<file path="src/rtl/avr_io_pkg.sv">
// Shared types and constants for the AVR IO-space arbiter.
package avr_io_pkg;
   localparam int IO_ADDR_W = 6;
   localparam int IO_DATA_W = 8;
   localparam logic [IO_DATA_W-1:0] IO_RDATA_ERR = 8'hFF;

   typedef enum logic [1:0] {
      IDLE     = 2'd0,
      CPU_BUSY = 2'd1,
      DBG_BUSY = 2'd2
   } io_state_e;
endpackage

</file>
<file path="src/rtl/avr_io_age_counter.sv">
// Saturating up-counter with synchronous clear and a ">= THRESH" flag.
module avr_io_age_counter
   import avr_io_pkg::*;
#(
   parameter int CNT_W  = 8,
   parameter int THRESH = 1
) (
   input  logic clk,
   input  logic rst,
   input  logic clr,
   input  logic inc,
   output logic hit
);
   localparam logic [CNT_W-1:0] CNT_MAX  = '1;
   localparam logic [CNT_W-1:0] THRESH_V = CNT_W'(THRESH);

   logic [CNT_W-1:0] count;

   always_ff @(posedge clk or negedge rst) begin
      if (!rst) begin
         count <= '0;
      end else if (clr) begin
         count <= '0;
      end else if (inc && (count != CNT_MAX)) begin
         count <= count + CNT_W'(1);
      end
   end

   assign hit = (count >= THRESH_V);
endmodule

</file>
<file path="src/rtl/avr_io_arbiter.sv">
// Two-master arbiter for the 64-location AVR IO space (CPU exec stage and debug/DMA port).
// Define AVR_IO_TIMEOUT_EN to abort accesses that never see io_ready.
//
// state    | meaning
// IDLE     | no access in flight; grant decided combinationally, zero-wait accesses finish here
// CPU_BUSY | CPU access waiting for io_ready, CPU held
// DBG_BUSY | debug access waiting for io_ready
module avr_io_arbiter
   import avr_io_pkg::*;
#(
   parameter int ADDR_W   = IO_ADDR_W,
   parameter int DATA_W   = IO_DATA_W,
   parameter int MAX_WAIT = 8,
   parameter int TIMEOUT  = 16
) (
   input  logic              clk,
   input  logic              rst,
   input  logic [ADDR_W-1:0] cpu_io_addr,
   input  logic [DATA_W-1:0] cpu_io_wdata,
   input  logic              cpu_io_read,
   input  logic              cpu_io_write,
   output logic [DATA_W-1:0] cpu_io_rdata,
   output logic              cpu_hold,
   input  logic [ADDR_W-1:0] dbg_addr,
   input  logic [DATA_W-1:0] dbg_wdata,
   input  logic              dbg_we,
   input  logic              dbg_req,
   output logic              dbg_ack,
   output logic [DATA_W-1:0] dbg_rdata,
   output logic [ADDR_W-1:0] io_addr,
   output logic [DATA_W-1:0] io_wdata,
   output logic              io_read,
   output logic              io_write,
   input  logic [DATA_W-1:0] io_rdata,
   input  logic              io_ready,
   output logic              bus_err
);
   localparam logic [DATA_W-1:0] RDATA_ERR = DATA_W'(IO_RDATA_ERR);

   if (MAX_WAIT < 1 || MAX_WAIT > 255 || TIMEOUT < 2 || TIMEOUT > 255) begin : g_param_check
      $error("avr_io_arbiter: MAX_WAIT or TIMEOUT out of range");
   end

   io_state_e state, state_nxt;
   logic      cpu_req, cpu_own, dbg_own, done, tmo, dbg_force;

   assign cpu_req = cpu_io_read | cpu_io_write;

   always_ff @(posedge clk or negedge rst) begin
      if (!rst) state <= IDLE;
      else      state <= state_nxt;
   end

   always_comb begin
      cpu_own = 1'b0;
      dbg_own = 1'b0;
      case (state)
         IDLE: begin
            cpu_own = cpu_req & ~dbg_force;
            dbg_own = ~cpu_own & dbg_req;
         end
         CPU_BUSY: cpu_own = 1'b1;
         DBG_BUSY: dbg_own = 1'b1;
         default: ;
      endcase
   end

`ifdef AVR_IO_TIMEOUT_EN
   // Fires on the (TIMEOUT-1)th BUSY cycle: count holds the number of BUSY cycles already spent.
   logic tmo_hit;
   avr_io_age_counter #(.CNT_W(8), .THRESH(TIMEOUT-2)) u_tmo (
      .clk (clk),
      .rst (rst),
      .clr (state == IDLE),
      .inc (state != IDLE),
      .hit (tmo_hit)
   );
   assign tmo = (state != IDLE) & tmo_hit;
`else
   assign tmo = 1'b0;
`endif

   assign done = io_ready | tmo;

   // Outputs are gated by rst so strobes fall the moment reset asserts, not at the next edge.
   always_comb begin
      io_addr      = '0;
      io_wdata     = '0;
      io_read      = 1'b0;
      io_write     = 1'b0;
      cpu_hold     = 1'b0;
      cpu_io_rdata = '0;
      dbg_ack      = 1'b0;
      dbg_rdata    = '0;
      bus_err      = 1'b0;
      state_nxt    = state;
      if (rst) begin
         if (cpu_own) begin
            io_addr  = cpu_io_addr;
            io_wdata = cpu_io_wdata;
            io_read  = cpu_io_read;
            io_write = cpu_io_write;
         end else if (dbg_own) begin
            io_addr  = dbg_addr;
            io_wdata = dbg_wdata;
            io_read  = ~dbg_we;
            io_write = dbg_we;
         end
         cpu_hold = cpu_req & ~(cpu_own & done);
         if (cpu_own && done) cpu_io_rdata = tmo ? RDATA_ERR : io_rdata;
         if (dbg_own && done) begin
            dbg_ack   = 1'b1;
            dbg_rdata = tmo ? RDATA_ERR : io_rdata;
         end
         bus_err = tmo;
         case (state)
            IDLE: begin
               if (cpu_own && !done)      state_nxt = CPU_BUSY;
               else if (dbg_own && !done) state_nxt = DBG_BUSY;
            end
            default: if (done) state_nxt = IDLE;
         endcase
      end
   end

   avr_io_age_counter #(.CNT_W(8), .THRESH(MAX_WAIT)) u_age (
      .clk (clk),
      .rst (rst),
      .clr (dbg_ack | ~dbg_req),
      .inc (dbg_req & ~dbg_own),
      .hit (dbg_force)
   );
endmodule

</file>
<file path="config.mk">
export PLATFORM = ihp-sg13g2
export DESIGN_NAME = avr_io_arbiter
export DESIGN_NICKNAME = d
export VERILOG_FILES = /design/src/rtl/avr_io_pkg.sv /design/src/rtl/avr_io_age_counter.sv /design/src/rtl/avr_io_arbiter.sv
export SDC_FILE = /design/constraint.sdc
export NUM_CORES = 1
export LEC_CHECK = 0
export ABC_AREA = 1
export BUFFER_PORTS_ARGS = -buffer_cell sg13g2_buf_2
export CORE_AREA = 24 24 100 103
export DETAILED_ROUTE_END_ITERATION = 10
export DIE_AREA = 0 0 124 127
export GPL_TIMING_DRIVEN = 0
export PLACE_DENSITY_LB_ADDON = 0.3
export REMOVE_ABC_BUFFERS = 1
export SLEW_MARGIN = 20
export SYNTH_ARGS = -nofsm -noshare
export SYNTH_HDL_FRONTEND = slang
export SYNTH_SLANG_ARGS = --single-unit
</file>
<file path="constraint.sdc">
create_clock -name clk -period 1.1 [get_ports clk]
set_clock_uncertainty 0.15 [all_clocks]
set_input_delay 0.22 -clock clk [delete_from_list [all_inputs] [get_ports clk]]
set_output_delay 0.22 -clock clk [all_outputs]
set_load 0.005 [all_outputs]
</file>
<file path="ihp-sg13g2_excerpts/config.mk">
# Some lines of ihp-sg13g2/config.mk
# A value set with ?= is a default, which the design's own settings replace.
export DONT_USE_CELLS += \
sg13g2_lgcp_1 \
sg13g2_sighold \
sg13g2_slgcp_1 \
sg13g2_dfrbp_2
export IO_PLACER_V ?= Metal2
export IO_PLACER_H ?= Metal3
export CORE_MARGIN ?= 17.5
export PLACE_DENSITY ?= 0.65
export MIN_ROUTING_LAYER    ?= Metal2
export MAX_ROUTING_LAYER    ?= Metal5
</file>
<file path="ihp-sg13g2_excerpts/tech.lef">
# Some lines of ihp-sg13g2/lef/sg13g2_tech.lef
LAYER Metal1
  TYPE ROUTING ;
  DIRECTION HORIZONTAL ;
  PITCH 0.42 ;
  WIDTH 0.16 ;
END Metal1
LAYER Metal2
  TYPE ROUTING ;
  DIRECTION VERTICAL ;
  PITCH 0.48 ;
  WIDTH 0.20 ;
END Metal2
LAYER Metal3
  TYPE ROUTING ;
  DIRECTION HORIZONTAL ;
  PITCH 0.42 ;
  WIDTH 0.20 ;
END Metal3
LAYER Metal4
  TYPE ROUTING ;
  DIRECTION VERTICAL ;
  PITCH 0.48 ;
  WIDTH 0.20 ;
END Metal4
LAYER Metal5
  TYPE ROUTING ;
  DIRECTION HORIZONTAL ;
  PITCH 0.42 ;
  WIDTH 0.20 ;
END Metal5
# Some lines of ihp-sg13g2/lef/sg13g2_stdcell.lef
SITE CoreSite
  CLASS CORE ;
  SIZE 0.48 BY 3.78 ;
END CoreSite
</file>
<file path="ihp-sg13g2_excerpts/setRC.tcl">
# Some lines of ihp-sg13g2/setRC.tcl
# Resistance in kohm and capacitance in pF, per um of wire. Final timing uses extracted values instead.
set_layer_rc -layer Metal2 -resistance 2.53519E-03 -capacitance 1.69121E-04
set_layer_rc -layer Metal3 -resistance 1.54329E-03 -capacitance 1.82832E-04
set_layer_rc -layer Metal4 -resistance 6.31424E-04 -capacitance 1.66454E-04
set_layer_rc -layer Metal5 -resistance 6.84051E-04 -capacitance 8.57431E-05
set_wire_rc -signal -resistance 2.07259E-03 -capacitance 1.73072E-04
set_wire_rc -clock -resistance 2.48603E-03 -capacitance 1.44812E-04
</file>
<file path="ihp-sg13g2_excerpts/cells.lib">
/* Excerpt of the cell library that the flow read, with its values unchanged. It holds, for a
   selection of cell families, the type with the most total area after synthesis. It also covers
   part of the worst setup path after synthesis. Delay tables are given for some arcs of that path.
   Further tables are examples, with their first few index points only. Other cells, attributes and
   tables are omitted. */
/* ihp-sg13g2/lib/sg13g2_stdcell_typ_1p20V_25C.lib */
library (sg13g2_stdcell_typ_1p20V_25C) {
  delay_model : table_lookup;
  capacitive_load_unit (1,pf);
  leakage_power_unit : "1pW";
  time_unit : "1ns";
  voltage_unit : "1V";
  nom_temperature : 25;
  nom_voltage : 1.2;
  operating_conditions (sg13g2_stdcell_typ_1p20V_25C) {
    process : 1;
    temperature : 25;
    voltage : 1.2;
  }
  power_lut_template (POWER_7x7ds1) {
    variable_1 : input_transition_time;
    variable_2 : total_output_net_capacitance;
  }
  lu_table_template (TIMING_DELAY_7x7ds1) {
    variable_1 : input_net_transition;
    variable_2 : total_output_net_capacitance;
  }
  power_lut_template (passive_POWER_7x1ds1) {
    variable_1 : input_transition_time;
  }
  cell (sg13g2_dfrbpq_1) {
    area : 48.9888;
    cell_leakage_power : 510.516;
    pin (Q) {
      direction : "output";
      function : "IQ";
      max_capacitance : 0.3;
    }
    pin (CLK) {
      direction : "input";
      capacitance : 0.00276968;
      internal_power () {
        rise_power (passive_POWER_7x1ds1) {
          index_1 ("0.0186, 0.0966");
          values ( \
            "0.0110468, 0.0106605" \
          );
        }
      }
    }
    pin (D) {
      direction : "input";
      capacitance : 0.00141962;
    }
    pin (RESET_B) {
      direction : "input";
      capacitance : 0.00508666;
    }
    ff (IQ,IQN) {
      clear : "RESET_B'";
      clocked_on : "CLK";
      next_state : "D";
    }
  }
  cell (sg13g2_nand2_1) {
    area : 7.2576;
    cell_leakage_power : 81.2456;
    pin (Y) {
      direction : "output";
      function : "!(A*B)";
      max_capacitance : 0.3;
    }
    pin (A) {
      direction : "input";
      capacitance : 0.00288593;
    }
    pin (B) {
      direction : "input";
      capacitance : 0.00297812;
    }
  }
  cell (sg13g2_nand2_2) {
    area : 10.8864;
    pin (Y) {
      direction : "output";
      function : "!(A*B)";
      max_capacitance : 0.6;
      timing () {
        related_pin : "A";
        timing_sense : negative_unate;
        timing_type : combinational;
        cell_rise (TIMING_DELAY_7x7ds1) {
          index_1 ("0.0186, 0.0966, 0.174, 0.3294, 0.6408, 1.263, 2.5074");
          index_2 ("0.001, 0.0468, 0.078, 0.1296, 0.216, 0.36, 0.6");
          values ( \
            "0.0204448, 0.0866931, 0.130066, 0.201709, 0.321519, 0.521535, 0.854174", \
            "0.0389719, 0.129352, 0.17423, 0.246253, 0.366263, 0.566894, 0.898911", \
            "0.0479238, 0.162963, 0.213153, 0.287989, 0.408361, 0.608127, 0.94122", \
            "0.0586559, 0.215349, 0.278572, 0.365618, 0.493871, 0.696396, 1.0294", \
            "0.0700427, 0.290943, 0.376267, 0.490198, 0.644725, 0.866484, 1.20814", \
            "0.0791267, 0.387389, 0.510154, 0.665455, 0.870482, 1.14542, 1.53377", \
            "0.0791996, 0.503868, 0.678895, 0.90381, 1.19155, 1.56492, 2.05927" \
          );
        }
      }
    }
    pin (A) {
      direction : "input";
      capacitance : 0.00559162;
    }
    pin (B) {
      direction : "input";
      capacitance : 0.00571313;
    }
  }
  cell (sg13g2_nor2_1) {
    area : 7.2576;
    cell_leakage_power : 82.9235;
    pin (Y) {
      direction : "output";
      function : "!(A+B)";
      max_capacitance : 0.3;
      timing () {
        related_pin : "A";
        timing_sense : negative_unate;
        timing_type : combinational;
        cell_rise (TIMING_DELAY_7x7ds1) {
          index_1 ("0.0186, 0.0966, 0.174, 0.3294, 0.6408, 1.263, 2.5074");
          index_2 ("0.001, 0.0234, 0.039, 0.0648, 0.108, 0.18, 0.3");
          values ( \
            "0.0419479, 0.172917, 0.262696, 0.410879, 0.65908, 1.07259, 1.76256", \
            "0.0656106, 0.20404, 0.294121, 0.442904, 0.691418, 1.10509, 1.79543", \
            "0.078468, 0.231196, 0.322426, 0.471306, 0.720053, 1.13415, 1.82326", \
            "0.0942048, 0.278964, 0.376611, 0.528871, 0.778382, 1.19248, 1.88214", \
            "0.113173, 0.354733, 0.468592, 0.635964, 0.89528, 1.31255, 2.0027", \
            "0.138483, 0.462657, 0.607311, 0.806095, 1.09842, 1.54006, 2.23976", \
            "0.171975, 0.607649, 0.801928, 1.06065, 1.41535, 1.92632, 2.68189" \
          );
        }
      }
      internal_power () {
        related_pin : "B";
        rise_power (POWER_7x7ds1) {
          index_1 ("0.0186, 0.0966");
          index_2 ("0.001, 0.0234, 0.039");
          values ( \
            "0.00214703, 0.00254861, 0.00255102", \
            "0.00206685, 0.00230515, 0.00233929" \
          );
        }
      }
    }
    pin (A) {
      direction : "input";
      capacitance : 0.00304068;
    }
    pin (B) {
      direction : "input";
      capacitance : 0.00291906;
    }
  }
}
</file>
# == Yosys cells after proc, flatten, opt, wreduce, memory -nomap -nowiden ==
# Cells that the tools add are included.
# W data, S select, Z words.
# op_classes
addsub,1
n_lt_le_gt_ge,1
n_eq_ne,4
mux,27
bitwise_logic,13
reduce_logical,10
# op_table
operator,count
$mux W8,9
$mux W6,3
$mux W1,9
$add A8 B1 Y8 const B,1
$ge A8 B4 Y1 const B,1
$mux W2,4
$ne A8 B8 Y1 const B,1
$not A1 Y1,6
$and A1 B1 Y1,5
$logic_and A1 B1 Y1,5
$pmux W1 S2,2
$reduce_bool A2 Y1,2
$ne A3 B3 Y1 const B,1
$reduce_and A3 Y1,1
$eq A2 B1 Y1 const B,1
$eq A2 B2 Y1 const B,1
$logic_not A2 Y1,1
$or A1 B1 Y1,2
$logic_not A1 Y1,1
# word_totals
regBits,10
inputBits,43
wordCells,58

# == Logic depth before layout (Yosys ltp) ==
# logic_depth
depth_word,11
ltp_mapped,12

# == Modules after synthesis ==
# From an unflattened synthesis, not the netlist that was laid out.
# unflattened
hier_cells,179
hier_area_um2,1828.9
# by_module_without_submodules
mod,instances,cells_each,area_per_inst_um2,seq_area_each_um2
avr_io_arbiter,1,116,994.3,98.0
avr_io_age_counter,1,63,834.6,391.9

# == Worst setup path before layout ==
# Ideal clock, no wire load.
# synth_path
path_kind,input -> output
start,in cpu_io_write
end,out io_addr[0]
arrival_ns,0.848
setup_slack_ns,-0.118
stages,8
path_buffers,1
path_cell_list,nor2_1 > nor2_1 > nand2_1 > nand3_1 > nand2_2 > nand2_2 > buf_2 > o21ai_1
# synth_via
elab_chain_cells,8
# synth_rtl
element,line_no,rtl
from (decl),avr_io_arbiter.sv:21,"input logic cpu_io_write,"
$or A1 B1 Y1 (*),avr_io_arbiter.sv:47,assign cpu_req = cpu_io_read | cpu_io_write;
$and A1 B1 Y1 (*),avr_io_arbiter.sv:59,cpu_own = cpu_req & ~dbg_force;
$not A1 Y1,avr_io_arbiter.sv:60,dbg_own = ~cpu_own & dbg_req;
$and A1 B1 Y1,avr_io_arbiter.sv:60,
$pmux W1 S2,avr_io_arbiter.sv:57,case (state)
$mux W6,avr_io_arbiter.sv:103,end else if (dbg_own) begin
$mux W6 (*),avr_io_arbiter.sv:98,if (cpu_own) begin
$mux W6 (*),avr_io_arbiter.sv:97,if (rst) begin
to (decl),avr_io_arbiter.sv:30,"output logic [ADDR_W-1:0] io_addr,"
# Every way passes the cells marked *; elsewhere a longest branch is shown, timed or not.

# == Worst setup path after layout ==
# layout_path
start,reg u_age.count[5]
end,out dbg_rdata[7]
# layout_via
elab_chain_cells,9
# layout_rtl
element,line_no,rtl
from (decl),avr_io_age_counter.sv:17,logic [CNT_W-1:0] count;
from (signal assigned),avr_io_age_counter.sv:25,count <= count + CNT_W'(1);
$ge A8 B4 Y1,avr_io_age_counter.sv:29,assign hit = (count >= THRESH_V);
$not A1 Y1,avr_io_arbiter.sv:59,
$and A1 B1 Y1,avr_io_arbiter.sv:59,
$not A1 Y1,avr_io_arbiter.sv:60,
$and A1 B1 Y1,avr_io_arbiter.sv:60,
$pmux W1 S2,avr_io_arbiter.sv:57,
$logic_and A1 B1 Y1,avr_io_arbiter.sv:111,if (dbg_own && done) begin
$mux W8,avr_io_arbiter.sv:111,
$mux W8,avr_io_arbiter.sv:97,
to (decl),avr_io_arbiter.sv:29,"output logic [DATA_W-1:0] dbg_rdata,"
# Every way passes these cells.

# == Use of the excerpt's cells after synthesis ==
# synth_cells_by_type
cell,count,area_um2
dfrbpq_1,10,489.9
nor2_1,36,261.3
nand2_1,35,254.0
nand2_2,8,87.1
other types (16),86,691.3
total,175,1783.6

# == Slew, load and delay along the worst setup path after synthesis ==
# Ideal clock, no wire load.
# synth_path_start
path_kind,input -> output
input_arrival_ns,0.2200
# synth_path_arcs
cell,arc,edge_in_out,input_transition_ns,fanout,load_pF,cell_delay_ns,t_out_ns
nor2_1,A to Y,fall to rise,0.0000,2,0.0060,0.0653,0.2853
nor2_1,A to Y,rise to fall,0.0658,1,0.0028,0.0463,0.3316
nand2_1,A to Y,fall to rise,0.0292,1,0.0029,0.0313,0.3629
nand3_1,A to Y,rise to fall,0.0286,1,0.0055,0.0749,0.4378
nand2_2,A to Y,fall to rise,0.0723,6,0.0233,0.0735,0.5112
nand2_2,A to Y,rise to fall,0.0652,8,0.0246,0.0986,0.6098
buf_2,A to X,fall to fall,0.0893,10,0.0312,0.1353,0.7451
o21ai_1,A2 to Y,fall to rise,0.0607,1,0.0050,0.1032,0.8483
# synth_path_end
arrival_ns,0.8483
t_required_ns,0.7300
setup_slack_ns,-0.1183

==> results.ini <==
[run_status]
status=complete, but fails checks
failed_checks=setup timing

[yosys]
syn_avg_cell_area_sq_um=10.19
synth_ff_type=dfrbpq_1
synth_cells=175
syn_area_sq_mm=0.001784
synth_cell_types=20
ys_ff_latch=10
ys_top_cells_by_count=nor2_1, nand2_1, inv_1
yosysTopAreaCellShare_pct=27.47
ys_seq_area_share_pct=27.47
yosysMostFrequentCell=nor2_1
synth_top_area_cell=dfrbpq_1
ys_warn_count=1
ys_top_cells_by_area=dfrbpq_1, nor2_1, nand2_1, inv_1, o21ai_1

[floorplanning]
tapCellCount=0
num_rows=20
die_x_um=124
start_util_pct=31.11
core_area_sq_mm=0.005734
die_h_um=127
die_area_sq_mm=0.01575
io_pins=78

[sta]
holdWs_ns=0.1365
min_period_over_period_pct=136.8
fanout_violations=0
finalWorstSetupSlack_ns=-0.4049
drv_slew=0
rsz0062_at_grt=true
timing.final.hold_violations=0
slew_headroom_pct=92.03
max_freq_mhz=664.5
setup_viol_count_final=44
worstMarginPinSlew_ns=0.1998
finalCriticalPeriod_ns=1.505

[finish]
finalInstanceArea_sq_mm=0.003208
final_layout_size_suffix_gt1_share_pct=59.58
fin_nets=332
area_growth_pct=79.86
diodes=0

[clock_tree]
cts-htree-levels=1
cts-root-buf=buf_4
path_clk_slew_ns=0.04
clk-insertion-delay-late_ns=0.17
cts_hold_buf=0
cts_buffers=3
clockBufferDepth=2
cts_tree=done
cts.sinks=10

[place]
gp_congestion=0.5529
port_buffers=76
place_area_sq_mm=0.002469
post-dp-hpwl_um=5009

[worst_setup_path]
reg2regPathDepth=12
cp_max_fo=8
regToRegStartpoint=u_age.count[4]
reg2reg_slack_ns=-0.33
r2r-end=u_age.count[3]
crit_path_start_kind=flip-flop
critPathCaptureType=primary output
worst-setup-path-type=flip-flop to primary output
arrival_ns=1.13
crit_required_ns=0.73

[global_routing]
antenna_found_initial=0
grt_pass1_vias=1354
grt_overflow=0
grtUsageTotal_pct=5.316
grt_max_degree=9
grt_pass1_wl_um=9309

[worst_hold_path]
min_path_type=primary input to flip-flop
min_to=u_age.count[0]
hold_depth=3
min_from=dbg_req

[power]
finalPower_uw=1954
p_int_uw=1302
combPwrFrac_pct=59.2
cellPowerDensity_mw_per_mm2=609.2
cellLeakagePower_uw=0.1854
vdd_drop_max_v=0.006933
p_seq_share_pct=31.8
p_sw_share_pct=33.36
power.share.clock_pct=9.0
switchingPower_uw=651.9

[route]
vias_per_cell=4.735
finalWirelength_um=6494
vias=1359
postRouteAntennaNets=0
route.detailed.wl_per_inst_um=22.63
drtPass1Iterations=4
route.detailed.drc=0
initialDrtViolationCount=49

[run]
drv_cap=0

-- area by class of cell --
type | count | area, sq um
Fill cell | 333 | 2526
Multi-Input combinational cell | 123 | 1221
Inverter | 37 | 219.5
Clock buffer | 3 | 43.55
Timing Repair Buffer | 113 | 1217
Tie cell | 1 | 7.258
Sequential cell | 10 | 499.0
-- metal layers --
metal   global-route usage, %  vias up  wire length (um)
Metal2                  16.36      590              4492
Metal4                      0        0                83
Metal5                      0        -                 0
Metal3                  6.293       15              1918
Metal1                      -      754                 -
-- logic make-up (layout without fill, tap and decap cells) --
kind of cell / count (synthesis) / count (layout) / synth area share [%]
compound gates: 20 / 20 / 10.17
buf+inv: 41 / 153 / 15.26
flops: 10 / 10 / 27.47
other cells: 1 / 1 / 0.4069
simple gates: 103 / 103 / 46.69
-- sequential cells by signal, indices dropped and copies added (netlist names) --
name and count:
u_age.count 8, state 2
-- per-stage QoR --
step | worst slack, ns | cells | TNS, ns | utilization [%]
5_1_grt | -0.5210 | 287 | -19.72 | 55.95
6_report | -0.4049 | 287 | -15.55 | 55.95
2_1_floorplan | -0.1427 | 171 | -3.976 | -
3_3_place_gp | -0.4547 | 247 | -16.89 | 42.18
4_1_cts | -0.3956 | 281 | -15.48 | 50.66
3_5_place_dp | -0.6019 | 254 | -15.29 | 43.07
-- cells in the final DEF (no fill, tap or decap), types with 5 or more instances in the layout --
| master | instances |
|---|---|
| dfrbpq_2 | 5 |
| buf_2 | 81 |
| buf_8 | 7 |
| nor3_2 | 5 |
| buf_1 | 19 |
| inv_1 | 33 |
| nand2_2 | 31 |
| nand2_1 | 12 |
| nor2_2 | 27 |
| o21ai_1 | 17 |
| nor2_1 | 13 |
| buf_4 | 6 |
| dfrbpq_1 | 5 |
-- how the worst max path moves through the flow --
stage	end	startpoint
floorplan	u_age.count[4]	cpu_io_write
global placement	dbg_rdata[7]	cpu_io_write
detailed placement	io_wdata[2]	rst
CTS	io_wdata[2]	u_age.count[7]
global route	cpu_io_rdata[0]	u_age.count[7]
finish	dbg_rdata[7]	u_age.count[5]
-- worst max-delay path, cell delays in order, from the launching register on --
cell and delay [ns]:
dfrbpq_2 0.22, inv_4 0.04, nand2_2 0.03, nor2_2 0.03
nand2_2 0.03, nand3_1 0.08, nand2_2 0.06, buf_2 0.08
nand3_1 0.12, buf_8 0.14, nor2_2 0.05, buf_2 0.09
-- power groups by stage --
stage / clock (uW) / sequential [uW] / combinational [uW]
after floorplan: 0 / 615 / 371
after global placement: 0 / 625 / 670
after detailed placement: 0 / 627 / 694
after CTS: 182 / 620 / 951
after global routing: 196 / 629 / 1260
final: 176 / 622 / 1160
-- timing repair --
item	4_1_cts	5_1_grt
pin swaps	6	14
setup buffers	26	12
resized for setup	47	44
endpoints found under the setup margin	44	44
Note: power is estimated with default switching activity, not from simulation.
